## src/rtl/alu_seq_pkg.sv

```systemverilog
// Shared opcodes and FSM encodings for the sequential ALU core.
package alu_seq_pkg;

    localparam logic [3:0] OP_NOT = 4'h0;
    localparam logic [3:0] OP_AND = 4'h1;
    localparam logic [3:0] OP_OR  = 4'h2;
    localparam logic [3:0] OP_XOR = 4'h3;
    localparam logic [3:0] OP_ADD = 4'h4;
    localparam logic [3:0] OP_ADC = 4'h5;
    localparam logic [3:0] OP_SUB = 4'h6;
    localparam logic [3:0] OP_SBC = 4'h7;
    localparam logic [3:0] OP_INC = 4'h8;
    localparam logic [3:0] OP_DEC = 4'h9;
    localparam logic [3:0] OP_SHR = 4'hA;
    localparam logic [3:0] OP_SHL = 4'hB;
    localparam logic [3:0] OP_ROR = 4'hC;
    localparam logic [3:0] OP_ROL = 4'hD;
    localparam logic [3:0] OP_CMP = 4'hE;
    localparam logic [3:0] OP_SWP = 4'hF;

    typedef enum logic [1:0] {
        ST_IDLE  = 2'd0,
        ST_SHIFT = 2'd1,
        ST_HOLD  = 2'd2
    } state_t;

    // True for the four ops that go through the iterative shifter.
    function automatic logic is_shift_op(input logic [3:0] op);
        return (op == OP_SHR) || (op == OP_SHL) || (op == OP_ROR) || (op == OP_ROL);
    endfunction

endpackage

```

## src/rtl/alu_seq_shifter.sv

```systemverilog
// Iterative shift/rotate unit: moves one bit per cycle within the active
// width and exposes the next-step value so the core can capture it on the
// final step.
module alu_seq_shifter #(
    parameter int WIDTH = 20,
    parameter int CW    = 5
) (
    input  logic             clk,
    input  logic             rst,
    input  logic             load,
    input  logic             left,
    input  logic             rot,
    input  logic             mode,
    input  logic [WIDTH-1:0] din,
    input  logic [CW-1:0]    cnt_in,
    output logic [WIDTH-1:0] step_data,
    output logic             step_cout,
    output logic             step_cen,
    output logic             step_sign,
    output logic             step_last
);

    localparam int HW = WIDTH / 2;
    localparam logic [WIDTH-1:0] MASK_H = {{(WIDTH-HW){1'b0}}, {HW{1'b1}}};
    localparam logic [WIDTH-1:0] TOP_F  = {1'b1, {(WIDTH-1){1'b0}}};
    localparam logic [WIDTH-1:0] TOP_H  = {{(WIDTH-HW){1'b0}}, 1'b1, {(HW-1){1'b0}}};
    localparam logic [WIDTH-1:0] BIT0   = {{(WIDTH-1){1'b0}}, 1'b1};

    logic [WIDTH-1:0] data_q;
    logic [CW-1:0]    cnt_q;
    logic             left_q;
    logic             rot_q;
    logic             mode_q;
    logic [WIDTH-1:0] mask;
    logic [WIDTH-1:0] top;
    logic             msb;

    // Remaining step count; cleared on reset so an aborted shift stops at once.
    always_ff @(posedge clk) begin
        if (rst) begin
            cnt_q <= '0;
        end else if (load) begin
            cnt_q <= cnt_in;
        end else if (cnt_q != '0) begin
            cnt_q <= cnt_q - CW'(1);
        end
    end

    // Working word and op attributes; data only, so no reset needed.
    always_ff @(posedge clk) begin
        if (load) begin
            data_q <= din;
            left_q <= left;
            rot_q  <= rot;
            mode_q <= mode;
        end else if (cnt_q != '0) begin
            data_q <= step_data;
        end
    end

    // One-bit move within the active width; rotates feed the bit back in.
    always_comb begin
        step_data = '0;
        step_cout = 1'b0;
        mask      = mode_q ? '1 : MASK_H;
        top       = mode_q ? TOP_F : TOP_H;
        msb       = mode_q ? data_q[WIDTH-1] : data_q[HW-1];
        if (left_q) begin
            step_cout = msb;
            step_data = ((data_q << 1) & mask) | ((rot_q && msb) ? BIT0 : '0);
        end else begin
            step_cout = data_q[0];
            step_data = (data_q >> 1) | ((rot_q && data_q[0]) ? top : '0);
        end
        step_cen  = !rot_q;
        step_sign = mode_q ? step_data[WIDTH-1] : step_data[HW-1];
        step_last = (cnt_q == CW'(1));
    end

endmodule

```

## src/rtl/alu_seq_core.sv

```systemverilog
// Handshaked ALU core: single-cycle logic/arithmetic ops, iterative
// shifts/rotates via alu_seq_shifter, and a Z/S/C status register.
module alu_seq_core
    import alu_seq_pkg::*;
#(
    parameter int WIDTH   = 20,
    parameter int SHAMT_W = 5
) (
    input  logic               clk,
    input  logic               rst,
    input  logic               in_valid,
    output logic               in_ready,
    input  logic [3:0]         op,
    input  logic               mode,
    input  logic [WIDTH-1:0]   a,
    input  logic [WIDTH-1:0]   b,
    input  logic [SHAMT_W-1:0] shamt,
    output logic               out_valid,
    input  logic               out_ready,
    output logic [WIDTH-1:0]   result,
    output logic               zero,
    output logic               sign,
    output logic               carry,
    output logic               busy
);

    localparam int HW  = WIDTH / 2;
    localparam int QW  = HW / 2;
    localparam int NCW = $clog2(WIDTH + 1);
    localparam int CW  = (NCW > SHAMT_W) ? NCW : SHAMT_W;
    localparam logic [WIDTH-1:0] MASK_H = {{(WIDTH-HW){1'b0}}, {HW{1'b1}}};
    localparam logic [WIDTH:0]   ONE_X  = {{WIDTH{1'b0}}, 1'b1};

    state_t           state_q, state_d;
    logic [WIDTH-1:0] mask, a_m, b_m;
    logic [WIDTH:0]   a_x, b_x, c_x, ar_x;
    logic [CW-1:0]    n_cnt, sh_ext, eff_cnt;
    logic             accept, go_shift;
    logic [WIDTH-1:0] alu_res, flag_val;
    logic             alu_c, alu_cen, arith;
    logic [WIDTH-1:0] sh_data;
    logic             sh_cout, sh_cen, sh_sign, sh_last;

    assign in_ready  = (state_q == ST_IDLE);
    assign out_valid = (state_q == ST_HOLD);
    assign busy      = (state_q == ST_SHIFT);
    assign accept    = in_valid && in_ready;

    // Single-cycle ops on operands truncated to the active width; the extra
    // top bit of the arithmetic result carries out/borrows at bit N.
    always_comb begin
        mask    = mode ? '1 : MASK_H;
        a_m     = a & mask;
        b_m     = b & mask;
        a_x     = {1'b0, a_m};
        b_x     = {1'b0, b_m};
        c_x     = {{WIDTH{1'b0}}, carry};
        ar_x    = '0;
        alu_res = a_m;
        arith   = 1'b0;
        case (op)
            OP_NOT: alu_res = ~a & mask;
            OP_AND: alu_res = a_m & b_m;
            OP_OR:  alu_res = a_m | b_m;
            OP_XOR: alu_res = a_m ^ b_m;
            OP_ADD: begin ar_x = a_x + b_x;        arith = 1'b1; end
            OP_ADC: begin ar_x = a_x + b_x + c_x;  arith = 1'b1; end
            OP_SUB: begin ar_x = a_x - b_x;        arith = 1'b1; end
            OP_SBC: begin ar_x = a_x - b_x - c_x;  arith = 1'b1; end
            OP_INC: begin ar_x = a_x + ONE_X;      arith = 1'b1; end
            OP_DEC: begin ar_x = a_x - ONE_X;      arith = 1'b1; end
            OP_CMP: ar_x = a_x - b_x;
            OP_SWP: alu_res = mode ? {a_m[HW-1:0], a_m[WIDTH-1:HW]}
                                   : (((a_m >> QW) | (a_m << (HW - QW))) & mask);
            default: alu_res = a_m;
        endcase
        if (arith) begin
            alu_res = ar_x[WIDTH-1:0] & mask;
        end
        alu_cen  = arith || (op == OP_CMP);
        alu_c    = mode ? ar_x[WIDTH] : ar_x[HW];
        flag_val = (op == OP_CMP) ? (ar_x[WIDTH-1:0] & mask) : alu_res;
        n_cnt    = mode ? CW'(WIDTH) : CW'(HW);
        sh_ext   = CW'(shamt);
        eff_cnt  = (sh_ext > n_cnt) ? n_cnt : sh_ext;
        go_shift = is_shift_op(op) && (eff_cnt != '0);
    end

    alu_seq_shifter #(
        .WIDTH (WIDTH),
        .CW    (CW)
    ) u_shifter (
        .clk       (clk),
        .rst       (rst),
        .load      (accept && go_shift),
        .left      ((op == OP_SHL) || (op == OP_ROL)),
        .rot       ((op == OP_ROR) || (op == OP_ROL)),
        .mode      (mode),
        .din       (a_m),
        .cnt_in    (eff_cnt),
        .step_data (sh_data),
        .step_cout (sh_cout),
        .step_cen  (sh_cen),
        .step_sign (sh_sign),
        .step_last (sh_last)
    );

    // FSM state register.
    always_ff @(posedge clk) begin
        if (rst) begin
            state_q <= ST_IDLE;
        end else begin
            state_q <= state_d;
        end
    end

    // FSM next-state: iterate for non-zero shifts, hold until the consumer takes it.
    always_comb begin
        state_d = state_q;
        case (state_q)
            ST_IDLE:  if (accept)    state_d = go_shift ? ST_SHIFT : ST_HOLD;
            ST_SHIFT: if (sh_last)   state_d = ST_HOLD;
            ST_HOLD:  if (out_ready) state_d = ST_IDLE;
            default:  state_d = ST_IDLE;
        endcase
    end

    // Result and status flags load only on entry to HOLD, so they stay put while stalled.
    always_ff @(posedge clk) begin
        if (rst) begin
            result <= '0;
            zero   <= 1'b0;
            sign   <= 1'b0;
            carry  <= 1'b0;
        end else if (accept && !go_shift) begin
            result <= alu_res;
            zero   <= (flag_val == '0);
            sign   <= mode ? flag_val[WIDTH-1] : flag_val[HW-1];
            if (alu_cen) carry <= alu_c;
        end else if (busy && sh_last) begin
            result <= sh_data;
            zero   <= (sh_data == '0);
            sign   <= sh_sign;
            if (sh_cen) carry <= sh_cout;
        end
    end

endmodule

```

## config.mk

```make
export PLATFORM = asap7
export DESIGN_NAME = alu_seq_core
export DESIGN_NICKNAME = d
export VERILOG_FILES = /design/src/rtl/alu_seq_pkg.sv /design/src/rtl/alu_seq_shifter.sv /design/src/rtl/alu_seq_core.sv
export SDC_FILE = /design/constraint.sdc
export NUM_CORES = 1
export LEC_CHECK = 0
export BUFFER_PORTS_ARGS = -buffer_cell BUFx2_ASAP7_75t_R
export CORE_UTILIZATION = 40
export CORNER = TC
export CTS_BUF_LIST = BUFx16f_ASAP7_75t_R
export DETAILED_ROUTE_END_ITERATION = 16
export SLEW_MARGIN = 0
export SYNTH_ARGS = -nofsm -noshare
export SYNTH_HDL_FRONTEND = slang
export SYNTH_SLANG_ARGS = --single-unit
```

## constraint.sdc

```tcl
# times in ps, capacitances in fF
create_clock -name clk -period 720 [get_ports clk]
set_input_delay 144 -clock clk [delete_from_list [all_inputs] [get_ports clk]]
set_output_delay 144 -clock clk [all_outputs]
set_load 3 [all_outputs]
```

## asap7_excerpts/config.mk

```make
# Some lines of asap7/config.mk
# The design's config.mk overrides what is set with ?=.
export DONT_USE_CELLS          = *x1p*_ASAP7* *xp*_ASAP7*
export DONT_USE_CELLS          += SDF* ICG*
export IO_PLACER_H             ?= M4
export IO_PLACER_V             ?= M5
export MIN_ROUTING_LAYER       ?= M2
export MIN_CLK_ROUTING_LAYER   ?= M4
export MAX_ROUTING_LAYER       ?= M7
```

## asap7_excerpts/tech.lef

```lef
# Some lines of asap7/lef/asap7_tech_1x_201209.lef
LAYER M1
  TYPE ROUTING ;
  DIRECTION VERTICAL ;
  PITCH 0.036 ;
  WIDTH 0.018 ;
END M1
LAYER M2
  TYPE ROUTING ;
  DIRECTION HORIZONTAL ;
  WIDTH 0.018 ;
  PITCH 0.045 0.036 ;
END M2
LAYER M3
  TYPE ROUTING ;
  DIRECTION VERTICAL ;
  PITCH 0.036 ;
  WIDTH 0.018 ;
END M3
LAYER M4
  TYPE ROUTING ;
  DIRECTION HORIZONTAL ;
  PITCH 0.048 ;
  WIDTH 0.024 ;
END M4
LAYER M5
  TYPE ROUTING ;
  DIRECTION VERTICAL ;
  PITCH 0.048 ;
  WIDTH 0.024 ;
END M5
LAYER M6
  TYPE ROUTING ;
  DIRECTION HORIZONTAL ;
  PITCH 0.064 ;
  WIDTH 0.032 ;
END M6
LAYER M7
  TYPE ROUTING ;
  DIRECTION VERTICAL ;
  PITCH 0.064 ;
  WIDTH 0.032 ;
  TYPE ROUTING ;
  DIRECTION VERTICAL ;
END M7
# Some lines of asap7/lef/asap7sc7p5t_28_R_1x_220121a.lef
SITE asap7sc7p5t
  CLASS CORE ;
  SIZE 0.054 BY 0.270 ;
END asap7sc7p5t
```

## asap7_excerpts/setRC.tcl

```tcl
# Some lines of asap7/setRC.tcl
# kohm/um and fF/um, for estimates until the routed wires are extracted.
set_layer_rc -layer M2 -resistance 4.62311E-02 -capacitance 1.84542E-01
set_layer_rc -layer M3 -resistance 3.63251E-02 -capacitance 1.53955E-01
set_layer_rc -layer M4 -resistance 2.03083E-02 -capacitance 1.89434E-01
set_layer_rc -layer M5 -resistance 1.93005E-02 -capacitance 1.71593E-01
set_layer_rc -layer M6 -resistance 1.18619E-02 -capacitance 1.76146E-01
set_layer_rc -layer M7 -resistance 1.25311E-02 -capacitance 1.47030E-01
set_wire_rc -signal -resistance 3.23151E-02 -capacitance 1.73323E-01
set_wire_rc -clock -resistance 5.13971E-02 -capacitance 1.44549E-01
```

## asap7_excerpts/cells.lib

```liberty
/* Parts of the Liberty data used for synthesis and timing (excerpt, values as in the source). It
   holds, for a selection of cell families, the type with the most instances after synthesis of run
   1. It also covers part of the worst setup path after layout of run 1. Some of that path's arcs
   have their delay table, with only the index points near the path's slews and loads. Units and
   nominal conditions, the same in each file, are given once. Everything else is left out. */
/* asap7/lib/NLDM/asap7sc7p5t_AO_RVT_TT_nldm_211120.lib.gz */
library (asap7sc7p5t_AO_RVT_TT_nldm_211120) {
  delay_model : table_lookup;
  capacitive_load_unit (1,ff);
  leakage_power_unit : "1pW";
  time_unit : "1ps";
  voltage_unit : "1V";
  input_threshold_pct_fall : 50;
  input_threshold_pct_rise : 50;
  nom_temperature : 25;
  nom_voltage : 0.7;
  output_threshold_pct_fall : 50;
  output_threshold_pct_rise : 50;
  slew_lower_threshold_pct_fall : 10;
  slew_lower_threshold_pct_rise : 10;
  slew_upper_threshold_pct_fall : 90;
  slew_upper_threshold_pct_rise : 90;
  operating_conditions (PVT_0P7V_25C) {
    process : 1;
    temperature : 25;
    voltage : 0.7;
  }
  lu_table_template (delay_template_7x7_x1) {
    variable_1 : input_net_transition;
    variable_2 : total_output_net_capacitance;
  }
  cell (AO21x1_ASAP7_75t_R) {
    area : 0.08748;
    leakage_power () {
      value : 121.333;
    }
    pin (Y) {
      direction : output;
      function : "(A1 * A2) + (B)";
      max_capacitance : 46.08;
      timing () {
        related_pin : "A1";
        timing_sense : positive_unate;
        timing_type : combinational;
        cell_rise (delay_template_7x7_x1) {
          index_1 ("10, 20, 40");
          index_2 ("1.44, 2.88");
          values ( \
            "21.2481, 27.2445", \
            "23.3056, 29.3142", \
            "26.5691, 32.6803" \
          );
        }
      }
    }
    pin (A1) {
      direction : input;
      capacitance : 0.556025;
    }
    pin (A2) {
      direction : input;
      capacitance : 0.57002;
    }
    pin (B) {
      direction : input;
      capacitance : 0.570737;
    }
  }
}
/* asap7/lib/NLDM/asap7sc7p5t_INVBUF_RVT_TT_nldm_220122.lib.gz */
library (asap7sc7p5t_INVBUF_RVT_TT_nldm_211120) {
  lu_table_template (delay_template_7x7_x1) {
    variable_1 : input_net_transition;
    variable_2 : total_output_net_capacitance;
  }
  cell (BUFx2_ASAP7_75t_R) {
    area : 0.0729;
    pin (Y) {
      direction : output;
      function : "A";
      max_capacitance : 92.16;
      timing () {
        related_pin : "A";
        timing_sense : positive_unate;
        timing_type : combinational;
        cell_fall (delay_template_7x7_x1) {
          index_1 ("5, 10");
          index_2 ("5.76, 11.52");
          values ( \
            "26.7805, 36.4587", \
            "28.4881, 38.1668" \
          );
        }
      }
    }
    pin (A) {
      direction : input;
      capacitance : 0.534279;
    }
  }
  cell (INVx1_ASAP7_75t_R) {
    area : 0.04374;
    leakage_power () {
      value : 51.1588;
    }
    pin (Y) {
      direction : output;
      function : "!A";
      max_capacitance : 46.08;
    }
    pin (A) {
      direction : input;
      capacitance : 0.619928;
    }
  }
}
/* asap7/lib/NLDM/asap7sc7p5t_OA_RVT_TT_nldm_211120.lib.gz */
library (asap7sc7p5t_OA_RVT_TT_nldm_211120) {
  lu_table_template (delay_template_7x7_x1) {
    variable_1 : input_net_transition;
    variable_2 : total_output_net_capacitance;
  }
  cell (OA211x2_ASAP7_75t_R) {
    area : 0.11664;
    pin (Y) {
      direction : output;
      function : "(A1 * B * C) + (A2 * B * C)";
      max_capacitance : 92.16;
      timing () {
        related_pin : "A2";
        timing_sense : positive_unate;
        timing_type : combinational;
        cell_rise (delay_template_7x7_x1) {
          index_1 ("10, 20, 40, 80");
          index_2 ("1.44, 2.88");
          values ( \
            "26.9436, 31.0814", \
            "29.9906, 34.1595", \
            "35.6082, 39.7212", \
            "43.3734, 47.622" \
          );
        }
      }
    }
    pin (A1) {
      direction : input;
      capacitance : 0.488092;
    }
    pin (A2) {
      direction : input;
      capacitance : 0.516908;
    }
    pin (B) {
      direction : input;
      capacitance : 0.393812;
    }
    pin (C) {
      direction : input;
      capacitance : 0.404454;
    }
  }
}
/* asap7/lib/NLDM/asap7sc7p5t_SIMPLE_RVT_TT_nldm_211120.lib.gz */
library (asap7sc7p5t_SIMPLE_RVT_TT_nldm_211120) {
  lu_table_template (delay_template_7x7_x1) {
    variable_1 : input_net_transition;
    variable_2 : total_output_net_capacitance;
  }
  cell (AND2x2_ASAP7_75t_R) {
    area : 0.08748;
    leakage_power () {
      value : 149.786;
    }
    pin (Y) {
      direction : output;
      function : "(A * B)";
      max_capacitance : 92.16;
    }
    pin (A) {
      direction : input;
      capacitance : 0.483326;
    }
    pin (B) {
      direction : input;
      capacitance : 0.526322;
    }
  }
  cell (NOR2x1_ASAP7_75t_R) {
    area : 0.08748;
    pin (Y) {
      direction : output;
      function : "(!A * !B)";
      max_capacitance : 46.08;
      timing () {
        related_pin : "B";
        timing_sense : negative_unate;
        timing_type : combinational;
        cell_rise (delay_template_7x7_x1) {
          index_1 ("20, 40, 80");
          index_2 ("1.44, 2.88, 5.76");
          values ( \
            "15.8252, 21.623, 32.8967", \
            "20.4139, 27.8606, 39.4473", \
            "26.358, 36.3008, 51.8688" \
          );
        }
      }
    }
    pin (A) {
      direction : input;
      capacitance : 1.00136;
    }
    pin (B) {
      direction : input;
      capacitance : 1.01718;
    }
  }
}
```

## Word-level counts from Yosys, hierarchy flattened

Index checks and enable logic that the tools add are counted.

- Word-level logic and storage cells: 118
- Memories kept: 0
- Bits in read-only memories: 0
- Bits in latches: 0
- Bits in writable memories: 0
- Output and inout port bits: 26
- Flip-flop bits (word level): 53

- Mux-type cells: 38
- Bitwise operators: 13
- Divide/modulo/power cells: 0
- $mul: 0
- Equal/unequal tests: 23
- Reduce and logical (&&, ||, !) cells: 26
- $lt $le $gt $ge: 1
- Add/sub/neg operators: 7
- Shift-type cells: 0

Operators by type and width:

| kind | number |
|---|---|
| two-way mux 20 bit | 12 |
| AND 20 bit | 7 |
| one-hot mux 21 bit (6 select lines) | 1 |
| one-hot mux 20 bit (5 select lines) | 1 |
| zero test 20 bit | 2 |
| bitwise OR 20 bit | 2 |
| == test 4 bit, second input constant | 8 |
| adder 20 x 1 -> 21 bit, second input constant | 1 |
| adder 20 x 20 -> 21 bit | 1 |
| adder 21 x 1 -> 21 bit | 1 |
| subtractor 20 x 1 -> 21 bit, second input constant | 1 |
| subtractor 20 x 20 -> 21 bit | 1 |
| subtractor 21 x 1 -> 21 bit | 1 |
| two-way mux 5 bit | 4 |
| inverter 20 bit | 1 |
| bitwise OR 15 x 20 -> 20 bit | 1 |
| bitwise OR 19 x 20 -> 20 bit | 1 |
| bitwise XOR 20 bit | 1 |
| == test 4 x 3 -> 1 bit, second input constant | 4 |
| two-way mux 1 bit | 15 |
| nonzero test 5 bit | 2 |
| == test 4 x 2 -> 1 bit, second input constant | 2 |
| two-way mux 2 bit | 4 |
| logical AND 1 bit | 7 |
| 17 further kinds | 27 |

## Longest topological paths before layout

Gate-level depths: netlist of run 1.

- Depth in word-level cells: 10
- Mapped depth: 20

## By module

A second synthesis of run 1 with hierarchy kept.

- Cells, all modules: 1388
- Area total of the unflattened synthesis: 159.301 sq um

By module, submodules not included:

| module | cells an instance | instances | area each (sq um) |
|---|---|---|---|
| alu_seq_core | 1225 | 1 | 137.300 |
| alu_seq_shifter | 163 | 1 | 22.001 |

## Least setup slack after synthesis of run 1

OpenSTA, ideal clock, no wires.

- Path type: input port to flip-flop
- From: input op[1]
- To: register zero
- Data arrival time: 750.6 ps
- Stages on the path: 20
- Path buffers: 3
- Setup time: 17.4 ps
- Path slack: -48.0 ps
- Cells stage by stage: BUFx2 -> OR2x2 -> OR3x1 -> INVx1 -> BUFx2 -> BUFx2 -> FAx1 -> INVx1 -> AO32x1 -> AO31x2 -> OAI21x1 -> OR3x1 -> AO32x1 -> XNOR2x2 -> OA222x2 -> OA211x2 -> AO21x1 -> AND4x1 -> OA211x2 -> OA21x2

- Word-level cells in the longest chain between the ends: 8

Ends and longest elaborated chain:

| item | RTL line | source |
|---|---|---|
| from (decl) | alu_seq_core.sv:13 | `input logic [3:0] op,` |
| == test 4 bit, or another cell as far along | alu_seq_core.sv:61, alu_seq_core.sv:82 |  |
| OR reduction 2 bit (no source line) / logical OR 1 bit (equally long branches) | -- |  |
| one-hot mux 21 bit (6 select lines) / logical OR 1 bit (equally long branches) | alu_seq_core.sv:61, alu_seq_pkg.sv:29 |  |
| AND 20 bit / logical OR 1 bit (equally long branches) | alu_seq_core.sv:78, alu_seq_core.sv:82, alu_seq_pkg.sv:29 |  |
| two-way mux 20 bit / logical AND 1 bit (equally long branches) | alu_seq_core.sv:77, alu_seq_core.sv:86 |  |
| two-way mux 20 bit / zero test 1 bit (equally long branches) | alu_seq_core.sv:82, alu_seq_core.sv:135 |  |
| zero test 20 bit / logical AND 1 bit (equally long branches) | alu_seq_core.sv:137, alu_seq_core.sv:135 |  |
| two-way mux 1 bit / nonzero test 2 bit (equally long branches) | -- |  |
| to (signal assigned) | alu_seq_core.sv:137 | `zero <= (flag_val == '0);` |
| to (signal assigned) | alu_seq_core.sv:142 | `zero <= (sh_data == '0);` |
| to (decl) | alu_seq_core.sv:21 | `output logic zero,` |

Several ways; a longest one is shown, not always the timed one.
A chain may end at the register's enable or synchronous reset.

## Final worst setup path of run 1

- From: input b[0]
- To: register zero

- Word-level cells in the longest chain between the ends: 9

Ends and longest elaborated chain:

| item | RTL line | source |
|---|---|---|
| from (decl) | alu_seq_core.sv:16 | `input logic [WIDTH-1:0] b,` |
| AND 20 bit (*) | alu_seq_core.sv:54 | `b_m = b & mask;` |
| adder 20 x 20 -> 21 bit / subtractor 20 x 20 -> 21 bit (equally long branches) | -- |  |
| adder 21 x 1 -> 21 bit / subtractor 21 x 1 -> 21 bit (equally long branches) | alu_seq_core.sv:67, alu_seq_core.sv:69 |  |
| one-hot mux 21 bit (6 select lines) | alu_seq_core.sv:61 | `case (op)` |
| AND 20 bit | alu_seq_core.sv:78, alu_seq_core.sv:82 |  |
| two-way mux 20 bit | alu_seq_core.sv:77 | `if (arith) begin` |
| two-way mux 20 bit (*) | alu_seq_core.sv:82 | `flag_val = (op == OP_CMP) ? (ar_x[WIDTH-1:0] & mask) : alu_res;` |
| zero test 20 bit (*) | alu_seq_core.sv:137 |  |
| two-way mux 1 bit (*) | alu_seq_core.sv:135 | `end else if (accept && !go_shift) begin` |

Mark *: on every way between the ends. The rest lies on a longest branch, timed or not.

## Use of the excerpt's cells after synthesis of run 1

Cells by type:

| cell type | number | area (sq um) |
|---|---|---|
| AO21x1 | 132 | 11.547 |
| INVx1 | 110 | 4.811 |
| AND2x2 | 98 | 8.573 |
| BUFx2 | 97 | 7.071 |
| OA211x2 | 85 | 9.914 |
| NOR2x1 | 42 | 3.674 |
| types not in the excerpt (42) | 859 | 116.217 |
| total | 1423 | 161.809 |

## Cell delays on the worst setup path of the routed design of run 1

Extracted parasitics: loads include the wires, and delays are computed at the effective capacitance, not at the whole load.

- Path type: input port to flip-flop
- Arrival at the input port: 144.0 ps

Arc by arc:

| cell type | arc | edge in and out | input wire delay (ps) | input slew (ps) | load capacitance (fF) | arc delay (ps) | output arrival (ps) |
|---|---|---|---|---|---|---|---|
| BUFx2 | A to Y | fall to fall | 0.1 | 0.2 | 8.33 | 29.0 | 173.0 |
| AND2x2 | B to Y | fall to fall | 0.9 | 34.4 | 1.78 | 29.7 | 203.6 |
| FAx1 | CI to CON | fall to rise | 0.2 | 11.7 | 2.85 | 37.5 | 241.3 |
| FAx1 | CON to SN | rise to fall | 0.0 | 69.3 | 1.38 | 28.0 | 269.3 |
| OR3x1 | B to Y | fall to fall | 0.1 | 45.5 | 2.51 | 44.4 | 313.7 |
| NOR2x1 | B to Y | fall to rise | 0.3 | 25.3 | 2.69 | 22.4 | 336.4 |
| OA221x2 | C to Y | rise to rise | 0.2 | 30.6 | 2.95 | 31.6 | 368.2 |
| OA211x2 | C to Y | rise to rise | 0.3 | 19.2 | 4.14 | 37.0 | 405.5 |
| AND5x2 | C to Y | rise to rise | 0.5 | 26.6 | 6.64 | 54.1 | 460.2 |
| AND5x1 | C to Y | rise to rise | 0.9 | 40.0 | 4.56 | 60.6 | 521.6 |
| AO31x2 | A3 to Y | rise to rise | 0.4 | 50.2 | 0.59 | 25.8 | 547.8 |
| AO21x1 | A1 to Y | rise to rise | 0.0 | 10.1 | 1.81 | 22.8 | 570.6 |
| AND4x2 | D to Y | rise to rise | 0.1 | 21.0 | 1.95 | 40.1 | 610.9 |
| OA211x2 | A2 to Y | rise to rise | 0.2 | 20.1 | 1.11 | 29.0 | 640.1 |
| OA31x2 | A2 to Y | rise to rise | 0.1 | 12.8 | 0.69 | 26.2 | 666.4 |
| OA21x2 | B to Y | rise to rise | 0.0 | 10.4 | 0.61 | 20.9 | 687.3 |

- Data arrival time: 687.4 ps
- Data required time: 749.0 ps
- Path slack: 61.7 ps

==> results, run 1 <==
- The run finished with clean final reports.
- At the pin with the least slew margin, the transition time is 263 ps.
- The max-slew violation count was 0.
- The routed length on M4 is 633 um.
- The register area share after synthesis is 0.0955.
- Counting every sink on the clock net gives 53.
- The final number of hold-violating endpoints is 0.
- The port buffer count is 79.
- The number of gates resized after CTS was 0.
- The initial utilization of the core area, before any placement, comes to 0.404.
- In this run the vertical extent of the chip is 22.1 um.
- In this run, distinct cell masters in the synthesized netlist total 48.
- After floorplanning, the core was divided into 74 placement rows.
- After synthesis, the largest family of logic cells by area is compound AO/OA/AOI/OAI gates.
- The largest net degree at the start of global routing is 35.
- The final worst slack is 61.7 ps.
- The average size of a mapped cell is 0.114 um^2.
- The number of global-route vias before repair came to 12385.
- The peak fanout along the critical path is 8.
- For this run, the number of Yosys warnings is 1.
- The mapped cell area is 162 um^2.
- After routing, the total negative slack on setup checks comes to 0 ps.
- Synthesis produced a netlist with a net count of 1480.
- The number of remaining DRC errors is 0.
- The global placement routability congestion is 0.634.
- The count of TritonRoute iterations in the first routing pass is 4.
- Counting along the longest clock path gives a buffer depth of 2.
- Setup violations remaining at the end of the flow were counted as 0.
- The worst register-to-register path begins at carry.
- The startpoint of the lowest-slack hold path is u_shifter.data_q[11].
- The final critical path time including I/O delays and setup is 658 ps.
- The worst setup path is of the in -> reg kind.
- The fraction of registers with async set/reset is 0.
- The most used flip-flop cell after synthesis is DFFHQNx1_ASAP7_75t_R.
- Of the available clock period, the critical path in the final layout requires 0.914.
- For the final database, setup skew stands at 3.28 ps.
- The area growth from synthesis to layout is 4.33%.
- The number of buffers added for setup after CTS is 0.
- The master cell of the clock root buffer is BUFx16f_ASAP7_75t_R.
- The placed wire-length estimate after detailed placement is 3.92 mm.
- The clock latency reported for the late side of the worst-skew pair is 42 ps.
- The number of primary I/O pins is 80.
- For this block, wires on M2 add up to 1.83 mm.
- The number of standard cells in the final layout excluding fillers is 1587.
- Once detail routing completed, the nets flagged for antenna violations numbered 0.
- The filler cells instantiated in the layout total 2133.
- The synthesized-area fraction occupied by ao, oa, aoi and oai cells is 0.429.
- The tightest min-delay check is of the reg -> reg type.
- The worst-case IR drop observed on VDD is 0.00203 V.
- Dividing the detail-routed via count by the number of cells gives 9.25.
- In this run, the number of DRC markers left after iteration 0 of detailed routing was 420.
- The clock transition at the registers of the reported paths is 12 ps.
- The setup slack after placement is 20.3 ps.
- The number of diodes added for antenna fixing is 0.
- The number of nets in the final layout is 1495.
- The first-pass GRT wire length is 7.20 mm.
- The type of destination of the critical path is a flop.
- The reported leakage power is 136 nW.
- Across the run, the number of max-cap violations was 0.
- Setup repair after global routing left no endpoint under its margin.
- The total power is 0.705 mW.
- The number of buffers created by CTS is 5.
- The routed wire length is 4.95 mm.
- Measured against its own limit, the worst slew margin works out to 0.179.
- The launch point of the critical path is b[0].
- Summed over all nets, wire length on M3 after detailed routing comes to 2.38 mm.
- The data required time of the critical path is 749 ps.
- The area inside the core boundary is 400 um^2.
- The maximum clock frequency is 1520 MHz.
- After detailed routing, the average wire length per cell comes to 3.12 um.
- Once layout is complete, the utilization of the core stands at 0.422.
- The global-route usage over all layers is 0.117.
- Buffers inserted to repair hold after CTS numbered 0.
- Of the cells placed in the final design, the portion with a size suffix greater than 1 is 0.422.
- The total vias in the final route is 14675.
- The area of the die is 489 um^2.
- The startpoint kind of the worst setup timing path is an input pin.
- The clock tree from TritonCTS is built.
- The width of the die is 22.1 um.
- Summed over all layers, the global routing overflow is 0.
- Of the total synthesized cell area, the portion taken by XOR and XNOR cells is 0.109.
- In this run the power density over the cells is 4170 nW/um^2.
- The share of synthesized cell area in full adder, half adder and majority cells is 0.00865.
- For the worst setup path, the data arrival time is 687 ps.
- The number of standard cells after synthesis is 1423.
- Including well taps, the total number of placed cells is 1579.
- Counting flops and latches in the post-synthesis netlist gives 53.
- The simple-gate share of the synthesized area is 0.270.
- The clock tree synthesis step divided the H-tree into 2 levels.
==> synthesized netlist by cell type (22+ instances only) <==
master                instances  area share
OR3x1_ASAP7_75t_R            38       0.021
DFFHQNx1_ASAP7_75t_R         53       0.096
AND3x1_ASAP7_75t_R           73       0.039
AO21x1_ASAP7_75t_R          132       0.071
INVx1_ASAP7_75t_R           110       0.030
XNOR2x2_ASAP7_75t_R          71       0.070
BUFx2_ASAP7_75t_R            97       0.044
AOI211x1_ASAP7_75t_R         22       0.024
AO32x1_ASAP7_75t_R           30       0.022
AO221x1_ASAP7_75t_R          43       0.039
AND2x2_ASAP7_75t_R           98       0.053
XOR2x2_ASAP7_75t_R           30       0.030
AOI21x1_ASAP7_75t_R          38       0.027
NOR2x1_ASAP7_75t_R           42       0.023
NAND2x1_ASAP7_75t_R          79       0.043
AND4x1_ASAP7_75t_R           36       0.023
OA21x2_ASAP7_75t_R           83       0.052
OR2x2_ASAP7_75t_R            33       0.018
OA211x2_ASAP7_75t_R          85       0.061
OAI21x1_ASAP7_75t_R          30       0.022
==> registers in the layout, indices dropped and copies added, names as in the netlist <==
| register | count |
|---|---|
| result | 20 |
| zero | 1 |
| u_shifter.data_q | 20 |
| state_q | 2 |
| sign | 1 |
| u_shifter.mode_q | 1 |
| u_shifter.left_q | 1 |
| carry | 1 |
| u_shifter.cnt_q | 5 |
| u_shifter.rot_q | 1 |
==> power by group <==
part           switching, mW  internal, mW
sequential            0.0243         0.138
combinational          0.235         0.225
clock                 0.0325        0.0492
==> layout by cell type, fill, tap and decap left out, drive strengths merged, types with 33 or more instances in the layout <==
master	synthesis	routed
DFFHQN	53	53
OA21	83	83
NAND2	79	79
OR2	33	33
AOI21	38	38
XNOR2	79	79
BUF	116	129
OR3	38	38
AND2	98	98
AO221	44	44
AO21	132	132
INV	112	115
AND3	73	73
AND4	37	37
NOR2	42	42
OA211	85	85
==> per-stage QoR <==
step,instance area [um^2],hold slack [ps]
after floorplan,162,69.1
after global placement,167,73.2
after detailed placement,167,73.1
after CTS,169,73.8
after global routing,169,76.6
final,169,74.6
==> area by class of cell <==
cell class | count | area [um^2] | area share
multi-input combinational | 1142 | 132 | 0.785
sequential | 53 | 15.5 | 0.0915
timing repair buffer | 124 | 9.89 | 0.0586
inverter | 112 | 4.94 | 0.0293
tap | 148 | 4.32 | 0.0256
clock buffer | 5 | 1.60 | 0.00950
clock inverter | 3 | 0.175 | 0.00104
==> worst max-delay path, stage by stage <==
cell and delay, ps:
BUFx2_ASAP7_75t_R 29, AND2x2_ASAP7_75t_R 30, FAx1_ASAP7_75t_R 66, OR3x1_ASAP7_75t_R 44, NOR2x1_ASAP7_75t_R 22, OA221x2_ASAP7_75t_R 32
OA211x2_ASAP7_75t_R 37, AND5x2_ASAP7_75t_R 54, AND5x1_ASAP7_75t_R 61, AO31x2_ASAP7_75t_R 26, AO21x1_ASAP7_75t_R 23, AND4x2_ASAP7_75t_R 40
OA211x2_ASAP7_75t_R 29, OA31x2_ASAP7_75t_R 26, OA21x2_ASAP7_75t_R 21
==> metal layers <==
| layer | track usage | part of all wire |
|---|---|---|
| M2 | 0.288 | 0.37 |
| M3 | 0.238 | 0.48 |
| M4 | 0.0251 | 0.13 |
| M5 | 0.0146 | 0.020 |
| M6 | 0 | 0 |
| M7 | 0 | 0 |
==> kinds of logic after synthesis <==
family	Yosys count
AND/OR/NAND/NOR	463
AO/OA/AOI/OAI	561
flip-flops	53
XOR/XNOR	109
adder cells (fa/ha/maj)	9
buffers and inverters	228
==> final timing paths <==
path | end | slack (ps) | cells past startpoint
setup / recovery | zero | 62 | 15
hold / removal | u_shifter.data_q[11] | 75 | 2
setup reg to reg | zero | 203 | 13
hold reg to reg | u_shifter.data_q[11] | 75 | 2
Power figures use the tool's default switching activity.
==> run 2: changes to the inputs <==
--- a/config.mk
+++ b/config.mk
@@ -6,10 +6,12 @@
 export NUM_CORES = 1
 export LEC_CHECK = 0
 export BUFFER_PORTS_ARGS = -buffer_cell BUFx2_ASAP7_75t_R
-export CORE_UTILIZATION = 40
+export CORE_UTILIZATION = 35
 export CORNER = TC
 export CTS_BUF_LIST = BUFx16f_ASAP7_75t_R
 export DETAILED_ROUTE_END_ITERATION = 16
+export GPL_TIMING_DRIVEN = 1
+export REMOVE_ABC_BUFFERS = 1
 export SLEW_MARGIN = 0
 export SYNTH_ARGS = -nofsm -noshare
 export SYNTH_HDL_FRONTEND = slang
==> results, run 2 (same netlist as run 1, synthesis figures left out) <==
- The vias per cell is 9.26 (+0.11%).
- The count of H-tree levels built during CTS came to 2 (unchanged).
- The relative contribution of combinational cells to total power is 0.653 (about the same).
- The portion of the clock cycle consumed by the worst path in the final layout is 0.925 (+0.0106).
- The worst setup path is of the in -> reg kind.
- The routed length on M2 is 1.99 mm (+8.4%).
- The total number of clock tree sinks was 53 (unchanged).
- The total power is 0.708 mW (+0.47%).
- The count of cells resized by post-cts repair is 0 (unchanged).
- The total vias in the final route is 14765 (+0.61%).
- The clock network fraction of design power is 0.118 (+0.002).
- In the layout the commonest cells are 132 x AO21x1_ASAP7_75t_R, 110 x INVx1_ASAP7_75t_R, 98 x AND2x2_ASAP7_75t_R.
- The number of buffers created by CTS is 5 (unchanged).
- The transition time at the pin with the least slew margin is 265 ps (+2.61 ps).
- The total of hold buffers inserted after clock tree synthesis is 0 (unchanged).
- The library cell used most frequently in the layout, excluding fill and tap cells, is AO21x1_ASAP7_75t_R.
- The number of global-route vias before repair is 12541 (+1.3%).
- The vertical extent of the die was 23.5 um (+6.3%).
- Setup repair after global routing left no endpoint under its margin.
- The port buffer count is 79 (unchanged).
- The master cell of the clock root buffer is BUFx16f_ASAP7_75t_R.
- The number of nets in the final layout was 1493 (-0.13%).
- The max-slew violation count was 0 (unchanged).
- The path class of the tightest hold or removal check is reg -> reg.
- The placed wire-length estimate after detailed placement is 4.02 mm (+2.7%).
- The worst slew margin relative to its limit came to 0.171 (-0.00814).
- The area of the die is 552 um^2 (+13%).
- The cell area power density is 4200 nW/um^2 (+0.51%).
- The data required time of the critical path is 750 ps (about the same).
- The count of maximum capacitance violations is 0 (unchanged).
- The peak fanout along the critical path came to 8 (unchanged).
- TritonCTS built the clock tree.
- The total grt overflow came to 0 (unchanged).
- The final number of hold-violating endpoints is 0 (unchanged).
- The arrival time at the worst endpoint came to 696 ps (+9 ps).
- The run finished with clean final reports.
- The startpoint kind of the worst setup timing path is an input pin.
- The maximum clock frequency was 1500 MHz (-1.1%).
- The number of DRC markers in iteration 0 is 372 (-11%).
- The final non-filler cell area is 169 um^2 (about the same).
- The routed length on M4 is 630 um (-0.47%).
- The number of buffers between clock root and the deepest sink is 2 (unchanged).
- The number of primary I/O pins is 80 (unchanged).
- The global-route usage over all layers was 0.106 (-0.0112).
- The number of diodes added for antenna fixing was 0 (unchanged).
- The site row count is 79 (+6.8%).
- The first-pass GRT wire length came to 7.40 mm (+2.8%).
- The cell area after placement is 167 um^2 (about the same).
- The clock transition at the registers of the reported paths is 12 ps (about the same).
- The share of the core filled with cells is 0.369 (-0.0527).
- The net switching fraction of the power is 0.417 (+0.00253).
- The final critical path time including I/O delays and setup was 666 ps (+7.61 ps).
- The type of destination of the critical path is a flop.
- The routed length on M3 came to 2.40 mm (+0.88%).
- The average wire per cell in the routed design is 3.22 um (+3.2%).
- The number of remaining DRC errors came to 0 (unchanged).
- The number of buffers added for setup after CTS came to 0 (unchanged).
- The depth of the worst register-to-register path is 13 (unchanged).
- The share of post-route cells with drive strength above 1 came to 0.419 (-0.00289).
- The largest net degree at the start of global routing is 38 (+8.6%).
- The number of standard cells in the final layout excluding fillers is 1595 (+0.50%).
- The layout-stage area growth over the synthesis result came to 4.30% (about the same).
- The power spent charging and discharging nets came to 0.295 mW (+1.1%).
- The setup skew after layout is 3.58 ps (+0.303 ps).
- The starting utilization of the core area is 0.354 (-0.0504).
- The sequential power share is 0.230 (about the same).
- The count of cells along the worst hold path is 2 (unchanged).
- The count of final setup violators was 0 (unchanged).
- The clock latency reported for the late side of the worst-skew pair is 43 ps (about the same).
- The count of TritonRoute iterations in the first routing pass came to 4 (unchanged).
- The number of placed instances, taps included is 1587 (+0.51%).
- In the final layout, the registers with the most flip-flops are result: 20 flops, u_shifter.data_q: 20 flops, u_shifter.cnt_q: 5 flops.
- The global placement routability congestion came to 0.618 (-2.6%).
- The width of the die is 23.5 um (+6.3%).
- The cell internal power dissipation is 0.413 mW (about the same).
- The routed wire length is 5.13 mm (+3.8%).
- The number of filler cells placed in the layout is 2331 (+9.3%).
- The area inside the core boundary is 457 um^2 (+14%).
- The reported leakage power is 136 nW (-0.23%).
- The largest vdd supply drop is 0.00430 V (+110%).
- The residual antenna-violating net count after detailed routing is 0 (unchanged).
-- run 2: path summary, 6_finish.rpt --
check / startpoint / to / slack, ps
setup / recovery: b[0] / zero / 54
hold / removal: u_shifter.data_q[11] / u_shifter.data_q[11] / 74
setup reg to reg: carry / zero / 188
hold reg to reg: u_shifter.data_q[11] / u_shifter.data_q[11] / 74
-- run 2: power groups by stage --
| stage | Sequential (mW) | Combinational (mW) | Clock [mW] |
|---|---|---|---|
| finish | 0.163 | 0.462 | 0.0833 |
| global route | 0.164 | 0.479 | 0.0865 |
| CTS | 0.162 | 0.457 | 0.0841 |
| detailed placement | 0.165 | 0.456 | 0 |
| global placement | 0.165 | 0.454 | 0 |
| floorplan | 0.160 | 0.378 | 0 |
-- run 2: layout make-up --
type / count / area, um^2 / area share
Tap cell: 158 / 4.61 / 0.0273
Multi-Input combinational cell: 1142 / 132 / 0.783
Clock buffer: 5 / 1.60 / 0.00950
Timing Repair Buffer: 122 / 9.77 / 0.0579
Inverter: 112 / 4.93 / 0.0292
Sequential cell: 53 / 15.5 / 0.0916
Clock inverter: 3 / 0.204 / 0.00121
-- run 2: metal layers --
layer	track usage	part of all wire	vias up
M1	-	-	5321
M2	0.267	0.39	8189
M3	0.210	0.47	1167
M4	0.0218	0.12	86
M5	0.0147	0.021	2
M6	0	0.00097	0
M7	0	0	-
-- run 2: through the flow --
step | setup slack (ps) | hold WS [ps] | TNS, ps
2_1_floorplan | -89.6 | 69.1 | -310
3_3_place_gp | 16.6 | 72.1 | 0
3_5_place_dp | 13.1 | 72.6 | 0
4_1_cts | 60.4 | 73.0 | 0
5_1_grt | 42.5 | 75.7 | 0
6_report | 54.0 | 74.0 | 0
-- run 2: worst max-delay path, cell delays in order --
cell	delay (ps)
BUFx2_ASAP7_75t_R	28
NAND2x1_ASAP7_75t_R	23
FAx1_ASAP7_75t_R	39
BUFx3_ASAP7_75t_R	34
AOI22x1_ASAP7_75t_R	12
AO221x1_ASAP7_75t_R	37
AO211x2_ASAP7_75t_R	30
AOI211x1_ASAP7_75t_R	27
OA211x2_ASAP7_75t_R	44
AND5x1_ASAP7_75t_R	57
AND4x1_ASAP7_75t_R	41
XNOR2x1_ASAP7_75t_R	23
OA222x2_ASAP7_75t_R	39
AND4x2_ASAP7_75t_R	39
OA211x2_ASAP7_75t_R	29
OA31x2_ASAP7_75t_R	26
OA21x2_ASAP7_75t_R	21
==> run 3: changes to the inputs <==
==> constraint.sdc (replaced) <==
# times in ps, capacitances in fF
create_clock -name clk -period 530 [get_ports clk]
set_input_delay 106 -clock clk [delete_from_list [all_inputs] [get_ports clk]]
set_output_delay 106 -clock clk [all_outputs]
set_load 3 [all_outputs]
==> results, run 3 (same netlist as run 1, synthesis figures left out) <==
- The clock tree from TritonCTS is built.
- The reported leakage power is 183 nW (+35%).
- The total number of clock tree sinks was 53 (unchanged).
- The area inside the core boundary is 457 um^2 (unchanged).
- The arrival time at the worst endpoint was 608 ps (-88 ps).
- The path class of the tightest hold or removal check is reg -> reg.
- The final non-filler cell area was 202 um^2 (+19%).
- The net switching fraction of the power is 0.396 (-0.0211).
- The peak fanout along the critical path is 4 (-4).
- The cell area power density is 5250 nW/um^2 (+25%).
- The max-slew violation count is 0 (unchanged).
- The clock latency reported for the late side of the worst-skew pair was 42 ps (about the same).
- Counting I/O delays and the setup requirement, the final critical path takes 572 ps.
- The number of buffers between clock root and the deepest sink came to 2 (unchanged).
- The master cell of the clock root buffer is BUFx16f_ASAP7_75t_R.
- The startpoint identified for the worst hold timing path is result[13].
- The routed length on M2 was 1.99 mm (+0.10%).
- The startpoint identified for the worst register-to-register timing path is carry.
- The cell internal power dissipation was 0.639 mW (+55%).
- The global-route usage over all layers was 0.112 (+0.00608).
- Setup repair after global routing could not meet its margin everywhere.
- The type of destination of the critical path is a flop.
- The routed length on M4 is 705 um (+12%).
- The register-to-register setup slack is 47 ps (-142 ps).
- The number of nets in the final layout is 1833 (+23%).
- In the layout the commonest cells are 353 x BUFx3_ASAP7_75t_R, 131 x AO21x1_ASAP7_75t_R, 107 x INVx1_ASAP7_75t_R.
- The depth of the worst register-to-register path came to 13 (unchanged).
- The total vias in the final route is 16130 (+9.2%).
- The vias per cell is 8.34 (-9.9%).
- The clock network fraction of design power is 0.103 (-0.015).
- The largest vdd supply drop is 0.00629 V (+47%).
- The count of cells along the worst hold path came to 2 (unchanged).
- The vertical extent of the die is 23.5 um (unchanged).
- The relative contribution of combinational cells to total power is 0.688 (+0.035).
- The port buffer count came to 79 (unchanged).
- The number of remaining DRC errors is 0 (unchanged).
- The routed wire length came to 5.38 mm (+4.8%).
- Leaving out fill and tap cells, the most frequent cell in the layout is BUFx3_ASAP7_75t_R.
- The number of DRC markers in iteration 0 was 507 (+36%).
- The count of H-tree levels built during CTS is 2 (unchanged).
- In the final layout, the registers with the most flip-flops are result: 20 flops, u_shifter.data_q: 20 flops, u_shifter.cnt_q: 5 flops.
- The final reports fail on setup timing.
- The run finished, with violations left.
- The first-pass GRT wire length was 7.90 mm (+6.8%).
- STA classifies the critical path startpoint as an input pin.
- The final worst slack was -42.3 ps (-96.4 ps).
- The sequential power share is 0.209 (-0.021).
- The worst setup path is of the in -> reg kind.
- The site row count is 79 (unchanged).
- The transition time at the pin with the least slew margin is 259 ps (-6.46 ps).
- The total grt overflow is 0 (unchanged).
- The number of buffers created by CTS is 5 (unchanged).
- The data required time of the critical path is 566 ps (-184 ps).
- The number of diodes added for antenna fixing is 0 (unchanged).
- The share of post-route cells with drive strength above 1 is 0.535 (+0.117).
- The starting utilization of the core area is 0.354 (unchanged).
- The layout-stage area growth over the synthesis result is 24.6%.
- The clock transition at the registers of the reported paths was 12 ps (about the same).
- The residual antenna-violating net count after detailed routing is 0 (unchanged).
- The count of maximum capacitance violations is 0 (unchanged).
- The reg-to-reg endpoint is zero.
- In the finished design, the share of the clock period the worst path needs comes to 1.08.
- The area of the die is 552 um^2 (unchanged).
- The final number of hold-violating endpoints is 0 (unchanged).
- The cell area after placement came to 197 um^2 (+18%).
- The width of the die was 23.5 um (unchanged).
- The path with the worst hold slack has its endpoint at result[13].
- The number of primary I/O pins is 80 (unchanged).
- The largest net degree at the start of global routing is 33 (-13%).
- The number of global-route vias before repair came to 13975 (+11%).
- The count of final setup violators is 8 (+8).
- The maximum clock frequency is 1750 MHz.
- The placed wire-length estimate after detailed placement is 4.45 mm (+11%).
- The worst slew margin relative to its limit came to 0.191 (+0.0202).
- The share of the core filled with cells is 0.441 (+0.0720).
- The total power is 1.06 mW (+49%).
- The global placement routability congestion is 0.654 (+5.8%).
- The power spent charging and discharging nets is 0.419 mW (+42%).
- The routed length on M3 is 2.57 mm (+6.8%).
- The average wire per cell in the routed design is 2.78 um (-14%).
- The count of TritonRoute iterations in the first routing pass is 4 (unchanged).
- The setup skew after layout is 3.22 ps (-0.361 ps).
run 3: cell types whose count changed in the layout (fill, tap and decap cells not counted), moves of 2 or more:
cell | previous run | this run
BUFx6f_ASAP7_75t_R | 4 | 33
INVx3_ASAP7_75t_R | 2 | 0
BUFx2_ASAP7_75t_R | 78 | 72
INVx2_ASAP7_75t_R | 3 | 5
BUFx12f_ASAP7_75t_R | 0 | 3
BUFx3_ASAP7_75t_R | 40 | 353
INVx1_ASAP7_75t_R | 110 | 107
AND5x1_ASAP7_75t_R | 15 | 12
AND5x2_ASAP7_75t_R | 1 | 4
run 3: worst max path at each step:
stage                     depth (start not counted)    to  slack (ps)  startpoint
after floorplan                                  17  zero        -242       op[1]
after global placement                           16  zero        -109        a[0]
after detailed placement                         16  zero        -112        a[0]
after CTS                                        17  zero         -38        a[0]
after global routing                             16  zero         -50        a[0]
final                                            16  zero         -42        a[0]
run 3: layer usage:
metal	vias to the layer above	global-route usage	part of all wire
M4	87	0.0254	0.13
M1	5999	-	-
M3	1224	0.228	0.48
M7	-	0	0
M5	0	0.0170	0.022
M2	8820	0.272	0.37
M6	0	0	0
run 3: area by class of cell:
| class | instances | area, um^2 |
|---|---|---|
| Timing Repair Buffer | 462 | 41.8 |
| Inverter | 112 | 5.06 |
| Multi-Input combinational cell | 1142 | 133 |
| Tap cell | 158 | 4.61 |
| Clock buffer | 5 | 1.60 |
| Clock inverter | 2 | 0.102 |
| Sequential cell | 53 | 15.5 |
| Fill cell | 2363 | 256 |
run 3: per-stage QoR:
step           worst slack [ps]  hold WS (ps)  setup TNS (ps)  std cells
2_1_floorplan              -242          69.1           -2248       1307
3_3_place_gp               -109          72.9            -995       1915
3_5_place_dp               -112          72.6           -1059       1915
4_1_cts                   -38.0          73.5            -159       1928
5_1_grt                   -50.1          77.2            -272       1934
6_report                  -42.3          74.7            -203       1934
run 3: power groups by stage:
stage	clock network, mW	registers [mW]	logic, mW
detailed placement	0	0.223	0.713
finish	0.109	0.221	0.728
floorplan	0	0.217	0.513
global route	0.113	0.223	0.754
CTS	0.110	0.220	0.720
global placement	0	0.223	0.708
run 3: worst max-delay path, stage by stage:
cell                 delay [ps]
BUFx12f_ASAP7_75t_R          15
INVx5_ASAP7_75t_R             7
AND2x4_ASAP7_75t_R           18
FAx1_ASAP7_75t_R             26
AO22x1_ASAP7_75t_R           39
OA211x2_ASAP7_75t_R          39
NOR2x1_ASAP7_75t_R           18
XNOR2x2_ASAP7_75t_R          39
OR5x1_ASAP7_75t_R            56
OR5x1_ASAP7_75t_R            51
OR5x1_ASAP7_75t_R            63
AO21x1_ASAP7_75t_R           32
AND4x2_ASAP7_75t_R           22
OA211x2_ASAP7_75t_R          32
OA31x2_ASAP7_75t_R           24
OA21x2_ASAP7_75t_R           17
run 3: what timing repair did:
| item | in CTS | in global routing |
|---|---|---|
| endpoints found under the setup margin | 10 | 10 |
| hold buffers | 0 | 0 |
| endpoints found under the hold margin | 0 | 0 |
| setup buffers | 6 | 6 |
| gates cloned | 0 | 0 |
| resized for setup | 35 | 6 |
| pin swaps | 41 | 27 |
